## config.mk

```make
export PLATFORM = ihp-sg13g2
export DESIGN_NAME = wallace_ks_8bit_mac
export DESIGN_NICKNAME = d
export VERILOG_FILES = /design/src/rtl/wallace_ks_8bit_mac.sv
export SDC_FILE = /design/constraint.sdc
export NUM_CORES = 1
export LEC_CHECK = 0
export ABC_AREA = 1
export BUFFER_PORTS_ARGS = -buffer_cell sg13g2_buf_2
export CAP_MARGIN = 5
export CELL_PAD_IN_SITES_DETAIL_PLACEMENT = 1
export CELL_PAD_IN_SITES_GLOBAL_PLACEMENT = 2
export CORE_MARGIN = 20
export CORE_UTILIZATION = 39
export DETAILED_ROUTE_END_ITERATION = 10
export PLACE_DENSITY = 0.89
export SLEW_MARGIN = 20
export SYNTH_ARGS = -nofsm -noshare
export SYNTH_HDL_FRONTEND = slang
export SYNTH_SLANG_ARGS = --single-unit
export TNS_END_PERCENT = 5
```

## constraint.sdc

```tcl
create_clock -name clk -period 5.8 [get_ports clk]
set_input_delay 1.16 -clock clk [delete_from_list [all_inputs] [get_ports clk]]
set_output_delay 1.16 -clock clk [all_outputs]
set_load 0.05 [all_outputs]
```

## src/rtl/wallace_ks_8bit_mac.sv

```systemverilog
// wallace_ks_8bit_mac: unsigned 8x8 multiply-accumulate, acc <= acc + a*b + cin.
// The 64 partial products and the accumulator are compressed in a Wallace tree down to two
// rows, and a 16-bit Kogge-Stone prefix adder (cin at bit 0) finishes the sum.
// Optional feature macro: MAC_SATURATE_EN (saturate to 16'hFFFF instead of wrapping).
// Ports:
//   clk  - rising-edge clock
//   rst  - synchronous active-high reset
//   a    - 8-bit unsigned multiplicand
//   b    - 8-bit unsigned multiplier
//   cin  - carry-in at LSB weight
//   out  - 16-bit registered accumulator
//   cout - registered carry (bit 16) of the most recent accumulation
module wallace_ks_8bit_mac (
    input  logic        clk,
    input  logic        rst,
    input  logic [7:0]  a,
    input  logic [7:0]  b,
    input  logic        cin,
    output logic [15:0] out,
    output logic        cout
);

    logic [15:0] r_acc;
    logic        r_cout;

    logic [15:0] w_row0;
    logic [15:0] w_row1;
    logic        w_top;     // tree bits that landed at weight 2^16
    logic [15:0] w_sum;
    logic        w_c16;
    logic        w_carry;

    // Column-wise Wallace compression. Each column holds up to 16 bits; columns taller than
    // two are reduced with full adders on groups of three and a half adder on a leftover pair.
    always_comb begin : p_tree
        logic [15:0] col  [18];
        logic [15:0] ncol [18];
        int          h    [18];
        int          nh   [18];
        int          n;
        int          base;
        logic        x0, x1, x2;

        for (int c = 0; c < 18; c++) begin
            col[c]  = '0;
            ncol[c] = '0;
            h[c]    = 0;
            nh[c]   = 0;
        end
        n    = 0;
        base = 0;
        x0   = 1'b0;
        x1   = 1'b0;
        x2   = 1'b0;

        for (int i = 0; i < 8; i++) begin
            for (int j = 0; j < 8; j++) begin
                col[i+j][h[i+j]] = a[i] & b[j];
                h[i+j]           = h[i+j] + 1;
            end
        end
        // Accumulator folded in as an extra carry-save operand.
        for (int c = 0; c < 16; c++) begin
            col[c][h[c]] = r_acc[c];
            h[c]         = h[c] + 1;
        end

        // Enough stages for the worst carry ripple across all columns.
        for (int s = 0; s < 16; s++) begin
            for (int c = 0; c < 18; c++) begin
                ncol[c] = '0;
                nh[c]   = 0;
            end
            for (int c = 0; c < 17; c++) begin
                n = h[c];
                if (n <= 2) begin
                    for (int k = 0; k < 2; k++) begin
                        if (k < n) begin
                            ncol[c][nh[c]] = col[c][k];
                            nh[c]          = nh[c] + 1;
                        end
                    end
                end else begin
                    for (int g = 0; g < 5; g++) begin
                        if (3 * g + 3 <= n) begin
                            x0 = col[c][3*g];
                            x1 = col[c][3*g+1];
                            x2 = col[c][3*g+2];
                            ncol[c][nh[c]]     = x0 ^ x1 ^ x2;
                            nh[c]              = nh[c] + 1;
                            ncol[c+1][nh[c+1]] = (x0 & x1) | (x0 & x2) | (x1 & x2);
                            nh[c+1]            = nh[c+1] + 1;
                        end
                    end
                    base = 3 * (n / 3);
                    if (n - base == 2) begin
                        x0 = col[c][base];
                        x1 = col[c][base+1];
                        ncol[c][nh[c]]     = x0 ^ x1;
                        nh[c]              = nh[c] + 1;
                        ncol[c+1][nh[c+1]] = x0 & x1;
                        nh[c+1]            = nh[c+1] + 1;
                    end else if (n - base == 1) begin
                        ncol[c][nh[c]] = col[c][base];
                        nh[c]          = nh[c] + 1;
                    end
                end
            end
            for (int c = 0; c < 18; c++) begin
                col[c] = ncol[c];
                h[c]   = nh[c];
            end
        end

        w_row0 = '0;
        w_row1 = '0;
        for (int c = 0; c < 16; c++) begin
            w_row0[c] = (h[c] > 0) ? col[c][0] : 1'b0;
            w_row1[c] = (h[c] > 1) ? col[c][1] : 1'b0;
        end
        // The exact sum fits in 17 bits, so at most one bit survives at weight 2^16.
        w_top = (h[16] > 0) ? (col[16][0] | col[16][1]) : 1'b0;
    end

    // Kogge-Stone: cin is absorbed into the bit-0 generate, then four prefix levels.
    always_comb begin : p_ks
        logic [15:0] p0;
        logic [15:0] g;
        logic [15:0] p;
        logic [15:0] ng;
        logic [15:0] np;
        int          d;

        p0    = w_row0 ^ w_row1;
        g     = w_row0 & w_row1;
        g[0]  = g[0] | (p0[0] & cin);
        p     = p0;
        ng    = '0;
        np    = '0;
        d     = 1;
        for (int l = 0; l < 4; l++) begin
            d  = 1 << l;
            ng = g;
            np = p;
            for (int i = 0; i < 16; i++) begin
                if (i >= d) begin
                    ng[i] = g[i] | (p[i] & g[i-d]);
                    np[i] = p[i] & p[i-d];
                end
            end
            g = ng;
            p = np;
        end
        w_sum = p0 ^ {g[14:0], cin};
        w_c16 = g[15];
    end

    assign w_carry = w_c16 | w_top;

    always_ff @(posedge clk) begin
        if (rst) begin
            r_acc  <= 16'h0000;
            r_cout <= 1'b0;
        end else begin
`ifdef MAC_SATURATE_EN
            if (w_carry) begin
                r_acc  <= 16'hFFFF;
                r_cout <= 1'b1;
            end else begin
                r_acc  <= w_sum;
                r_cout <= 1'b0;
            end
`else
            r_acc  <= w_sum;
            r_cout <= w_carry;
`endif
        end
    end

    assign out  = r_acc;
    assign cout = r_cout;

endmodule

```

==> results of run 1 <==
[layout make-up]
cell class / count / area, um^2
clock buffer: 5 / 72.58
clock inverter: 3 / 16.33
fill: 1355 / 9489
inverter: 96 / 566.1
multi-input combinational: 504 / 4690
sequential: 17 / 832.8
tie: 17 / 123.4
timing repair buffer: 43 / 375.6
[metal layers]
metal	part of all wire [%]	vias up
Metal3	43	37
Metal5	0	-
Metal2	55	1608
Metal1	-	2037
Metal4	1.9	0
[logic make-up (layout without fill, tap and decap cells)]
family	after synthesis	count (layout)
buffers and inverters	113	147
XOR/XNOR	48	48
AO/OA/AOI/OAI	66	66
flip-flops	17	17
other	1	17
AND/OR/NAND/NOR	390	390
[per-stage QoR]
step                std cells  worst slack [ps]
global placement          677              2265
floorplan                 651              2814
finish                    685              2385
detailed placement        677              2169
global route              685              2107
CTS                       685              2384
[Yosys cell counts (3+ instances only)]
library cell,instances,area (um^2)
a21oi_1,38,344.7
a21oi_2,6,87.09
and2_1,5,45.36
buf_16,5,226.8
buf_8,10,235.9
dfrbpq_1,17,832.8
inv_1,82,446.3
inv_2,9,65.32
inv_4,5,54.43
nand2_1,186,1350
nand2_2,60,653.2
nand2b_1,25,226.8
nand2b_2,8,116.1
nand3_1,61,553.4
nor2_1,14,101.6
nor2_2,4,43.55
nor2b_1,13,117.9
nor3_1,6,54.43
o21ai_1,18,163.3
or2_1,3,27.22
xnor2_1,37,537.1
xor2_1,11,159.7
[power breakdown]
part | internal [mW] | switching [mW]
clock | 0.0335 | 0.0391
combinational | 0.273 | 0.441
sequential | 0.219 | 0.0211
total | 0.525 | 0.501
[registers in the layout, indices dropped and copies added, names as in the netlist]
name  count
out      16
cout      1
[worst max-delay path: cells and delay by family]
kind            cells  cell delay (ps)
compound gates      2              200
xor+xnor            2              260
buf+inv             4              400
simple gates       18             1430
[path summary, 6_finish.rpt]
| kind | depth (start not counted) | start | endpoint |
|---|---|---|---|
| min reg2reg | 2 | out[15]$_SDFF_PP0_ | cout$_SDFF_PP0_ |
| max reg2reg | 23 | out[7]$_SDFF_PP0_ | cout$_SDFF_PP0_ |
| max | 26 | b[0] | cout$_SDFF_PP0_ |
| min | 2 | out[15]$_SDFF_PP0_ | cout$_SDFF_PP0_ |
==> impl_metrics.tcl, run 1 <==
set metrics [dict create \
    final_cell_mix "nand2_1 (186), inv_1 (85), nand3_1 (61)" \
    io_pins 36 \
    p_leak_nw 539.4 \
    synth_comb_area_leader "simple AND/OR/NAND/NOR gates" \
    clk_pin_slew_ps 50 \
    hold_viol_final 0 \
    clkSinkCount 17 \
    crit_top_cell "nand2_2" \
    power.total_mw 1.026 \
    relSlewSlack_pct 88.11 \
    die_y_um 169.9 \
    grt_use_metal4_pct 0.1595 \
    ctsResizeCount 0 \
    drv_fanout 0 \
    slew_violations 0 \
    status "finished clean" \
    cpPeakStageDelay_ps 220 \
    cp.arrival_ps 3480 \
    area_growth_pct 1.433 \
    grt_use_total_pct 6.955 \
    tightest_slew_ps 298.0 \
    rsz0062_at_grt "no" \
    grt_pass1_wl_um 23540 \
    period_needed_ps 3415 \
    synth_ff_type "dfrbpq_1" \
    synth_xor_area_share_pct 10.58 \
    fmax_mhz 292.8 \
    required_ps 5870 \
    cts_root_buffer "buf_4" \
    fin_skew_ps 5.608 \
    drc 0 \
    dp_hpwl_um 12380 \
    yosysWarnings 1 \
    drtIter0Drc 137 \
    rows 33 \
    critPathSlowestCell "nand3_1" \
    gr-usage-metal3_pct 10.92 \
    die_area_um2 28870 \
    start_util_pct 40.72 \
    setup-tns-final_ps 0 \
    wl_metal4_um 279 \
    die_w_um 169.9 \
    critPathLaunchType "primary input" \
    tapCellCount 0 \
    max-cap-violations 0 \
    cts_setup_buffers 0 \
    vias 3682 \
    cellPowerDensity_nw_per_um2 153.7 \
    antenna_cells 0 \
    ant_nets 0 \
    nNetsFinal 703 \
    tritoncts "built" \
    cts_buffer_depth 2 \
    drt_wl_total_um 14480 \
    period_share_pct 58.88 \
    synthSimpleGateAreaFrac_pct 50.91 \
    hp-class "reg2reg" \
    dr_wl_metal3_um 6194 \
    synth_compound_area_share_pct 9.756 \
    grt_pass1_vias 3882 \
    cts_buffers 5 \
    setup_viol 0 \
    end_kind "register" \
    clock_latency_ps 200 \
    core-area_um2 16170 \
    avgViaCountPerCell 5.375 \
    cts.htree.levels 2 \
    place_area_um2 6588 \
    ys_seq_elements 17 \
    use_metal2_pct 17.55 \
    top_usage_layer "Metal2" \
    mostFrequentLayoutCell "nand2_1" \
    reg2reg_slack_ps 3420 \
    final_core_util_pct 41.30 \
    avgRoutedWirePerCell_um 21.13 \
    drive_gt1_share_pct 19.42 \
    grt_max_degree 9 \
    wl_metal2_um 8002 \
    synthMuxAreaShare_pct 0 \
    drt-pass1-iter-count 4 \
    globalplace.congestion 0.5219 \
    postLayoutCellArea_um2 6677 \
    io_buffers 35 \
    crit_type "in2reg" \
    critPathMaxFanout 8 \
    syn-cell-area_um2 6583 \
    ir_drop_uv 1999 \
    hold_buffers 0 \
    antenna_found_initial 0 \
    hold_slack_ps 378.1 \
    synth.distinct_cells 31 \
    grt_overflow 0 \
    ys_seq_area_share_pct 12.65 \
    synthCells 635 \
    syn_avg_cell_area_um2 10.37 \
]
Power figures use the tool's default switching activity.
==> run 2, diff against run 1 <==
--- a/config.mk
+++ b/config.mk
@@ -5,7 +5,7 @@
 export SDC_FILE = /design/constraint.sdc
 export NUM_CORES = 1
 export LEC_CHECK = 0
-export ABC_AREA = 1
+export ABC_AREA = 0
 export BUFFER_PORTS_ARGS = -buffer_cell sg13g2_buf_2
 export CAP_MARGIN = 5
 export CELL_PAD_IN_SITES_DETAIL_PLACEMENT = 1
@@ -13,7 +13,7 @@
 export CORE_MARGIN = 20
 export CORE_UTILIZATION = 39
 export DETAILED_ROUTE_END_ITERATION = 10
-export PLACE_DENSITY = 0.89
+export PLACE_DENSITY = 0.85
 export SLEW_MARGIN = 20
 export SYNTH_ARGS = -nofsm -noshare
 export SYNTH_HDL_FRONTEND = slang
==> constraint.sdc (replaced) <==
create_clock -name clk -period 3.5 [get_ports clk]
set_input_delay 0.7 -clock clk [delete_from_list [all_inputs] [get_ports clk]]
set_output_delay 0.7 -clock clk [all_outputs]
set_load 0.05 [all_outputs]
==> run 2 against run 1 <==
Via count is 3.2% higher; synthesized cell count is 8.7% lower; setup slack worse by 2100 ps; register-to-register slack worse by 2600 ps; critical path type unchanged; critical endpoint is now out[15]$_SDFF_PP0_; largest cell class unchanged; largest power group unchanged.
==> impl_metrics.tcl, run 2 <==
set metrics [dict create \
    status "finished clean" \
    pwr-share-comb_pct 75.3 \
    grt_pass1_wl_um 24230 \
    synthTopCellsByCount "xnor2_1 (99), nand2_1 (97), nor2_1 (52), o21ai_1 (49), xor2_1 (35)" \
    drt-pass1-iter-count 4 \
    setup-tns-final_ps 0 \
    cts_buffers 5 \
    period_needed_ps 3226 \
    required_ps 3580 \
    use_metal2_pct 16.94 \
    gr-usage-metal3_pct 10.75 \
    fin_skew_ps 12.17 \
    die_area_um2 29960 \
    crit_chain "buf_2, buf_2, buf_1, a21oi_1, o21ai_1, a21o_1, o21ai_1, a21oi_1, a21oi_2, nor2_1, mux2_1, nor4_2, xnor2_1, and3_1, a221oi_1, or3_1, a21oi_2" \
    syn_avg_cell_area_um2 11.91 \
    antenna_found_initial 0 \
    clock_latency_ps 200 \
    mostFrequentLayoutCell "xnor2_1" \
    power.total_mw 2.283 \
    max-cap-violations 0 \
    grt_max_degree 9 \
    tritoncts "built" \
    globalplace.congestion 0.4888 \
    clk_pin_slew_ps 50 \
    yosysWarnings 1 \
    die_y_um 173.1 \
    period_share_pct 92.17 \
    avgRoutedWirePerCell_um 23.09 \
    drtIter0Drc 204 \
    synthTopCellsByArea "xnor2_1 (21%), dfrbpq_1 (12%), nand2_1 (10%)" \
    top_usage_layer "Metal2" \
    cp.arrival_ps 3300 \
    critPathLaunchType "primary input" \
    p_leak_nw 576.2 \
    drv_fanout 0 \
    crit_type "in2reg" \
    synth.distinct_cells 34 \
    antenna_cells 0 \
    tightest_slew_ps 406.9 \
    grt_overflow 0 \
    cts_buffer_depth 2 \
    tapCellCount 0 \
    end_kind "register" \
    ys_seq_elements 17 \
    drive_gt1_share_pct 8.554 \
    die_w_um 173.1 \
    synthCells 580 \
    crit_buf_inv 3 \
    yosysMostFrequentCell "xnor2_1" \
    synth_ff_type "dfrbpq_1" \
    hp-class "reg2reg" \
    ys_seq_area_share_pct 12.05 \
    nNetsFinal 661 \
    grt_use_metal4_pct 0 \
    relSlewSlack_pct 83.77 \
    grt_use_total_pct 6.743 \
    io_buffers 35 \
    cts.htree.levels 2 \
    slew_violations 0 \
    clkSinkCount 17 \
    start_util_pct 40.58 \
    vias 3799 \
    final_cell_mix "xnor2_1 (99), nand2_1 (97), nor2_1 (52)" \
    rows 34 \
    dp_hpwl_um 12510 \
    cellPowerDensity_nw_per_um2 320.5 \
    p_int_mw 1.143 \
    seqPwrFrac_pct 19.3 \
    hold_viol_final 0 \
    clkPwrFrac_pct 5.4 \
    cts_root_buffer "buf_4" \
    largest_reg_flops 16 \
    area_growth_pct 3.072 \
    critPathMaxFanout 8 \
    critPathSlowestCell "xnor2_1" \
    drt_wl_total_um 14850 \
    synth_top_cell_by_area "xnor2_1" \
    crit_family "compound AO/OA/AOI/OAI gates" \
    cpPeakStageDelay_ps 290 \
    io_pins 36 \
    grt_pass1_vias 3889 \
    p_sw_share_pct 49.91 \
    avgViaCountPerCell 5.908 \
    synth_top_cell_area_share_pct 20.80 \
    setup_viol 0 \
    rsz0062_at_grt "no" \
    syn-cell-area_um2 6909 \
    p_switching_mw 1.139 \
    drc 0 \
    core-area_um2 17030 \
    fmax_mhz 310.0 \
    ir_drop_uv 4747 \
    ant_nets 0 \
]
## run 2: cell types whose count changed in the layout (fill, tap and decap cells not counted), sizes merged, moves of 13 or more
cell	change
nand2	-145
nand3	-41
xor2	+24
nor2	+34
a22oi	+13
inv	-77
o21ai	+31
xnor2	+62
nand4	+17
nand2b	-26
buf	+33
## run 2: timing repair
action / 4_1_cts / 5_1_grt
setup endpoints to repair: 0 / 1
gates resized for setup: 0 / 0
setup buffers: 0 / 2
hold buffers: 0 / 0
## run 2: through the flow
| step | std cells | cell area [um^2] | util (%) | hold WS, ps | setup WS (ps) |
|---|---|---|---|---|---|
| global route | 643 | 7122 | 41.83 | 445.8 | 2.431 |
| CTS | 641 | 7107 | 41.74 | 425.3 | 300.0 |
| finish | 643 | 7122 | 41.83 | 419.7 | 273.9 |
| global placement | 633 | 7018 | 41.22 | 409.9 | 158.4 |
| detailed placement | 633 | 7018 | 41.22 | 412.1 | 90.54 |
| floorplan | 596 | 7025 | - | 528.4 | 702.9 |
## run 2: kinds of logic after synthesis
group,after synthesis,share of synthesized area [%]
other cells,1,0.1051
buf+inv,56,10.40
mux,3,0.7879
simple gates,250,30.81
compound gates,119,17.69
flops,17,12.05
xor+xnor,134,28.15
## run 2: path summary, 6_finish.rpt
kind              cells past startpoint                 end  slack [ps]                from
setup / recovery                     17  out[15]$_SDFF_PP0_         270                b[1]
hold / removal                        2     cout$_SDFF_PP0_         420  out[15]$_SDFF_PP0_
setup reg to reg                     14  out[15]$_SDFF_PP0_         830  out[10]$_SDFF_PP0_
hold reg to reg                       2     cout$_SDFF_PP0_         420  out[15]$_SDFF_PP0_
## run 2: worst min-delay path: stages (launching register included)
cell      delay, ps
dfrbpq_1        200
nor2b_1          80
a21o_1          110
## run 2: routing by layer
layer | routed length (um) | vias to the layer above
Metal4 | 244 | 0
Metal5 | 0 | -
Metal1 | - | 2059
Metal3 | 6678 | 49
Metal2 | 7926 | 1691
## run 2: final cells by class
type,count,area (um^2)
fill,1349,9905
multi-input combinational,506,5351
sequential,17,832.8
timing repair buffer,76,622.3
tie,17,123.4
inverter,19,103.4
clock buffer,5,72.58
clock inverter,3,16.33
## run 2: power by group through the flow
stage          registers (mW)  clock network (mW)  logic (mW)
2_1_floorplan           0.534                   0        1.31
5_1_grt                 0.451               0.140        1.92
3_5_place_dp            0.446                   0        1.72
3_3_place_gp            0.445                   0        1.67
4_1_cts                 0.442               0.130        1.73
6_report                0.440               0.124        1.72
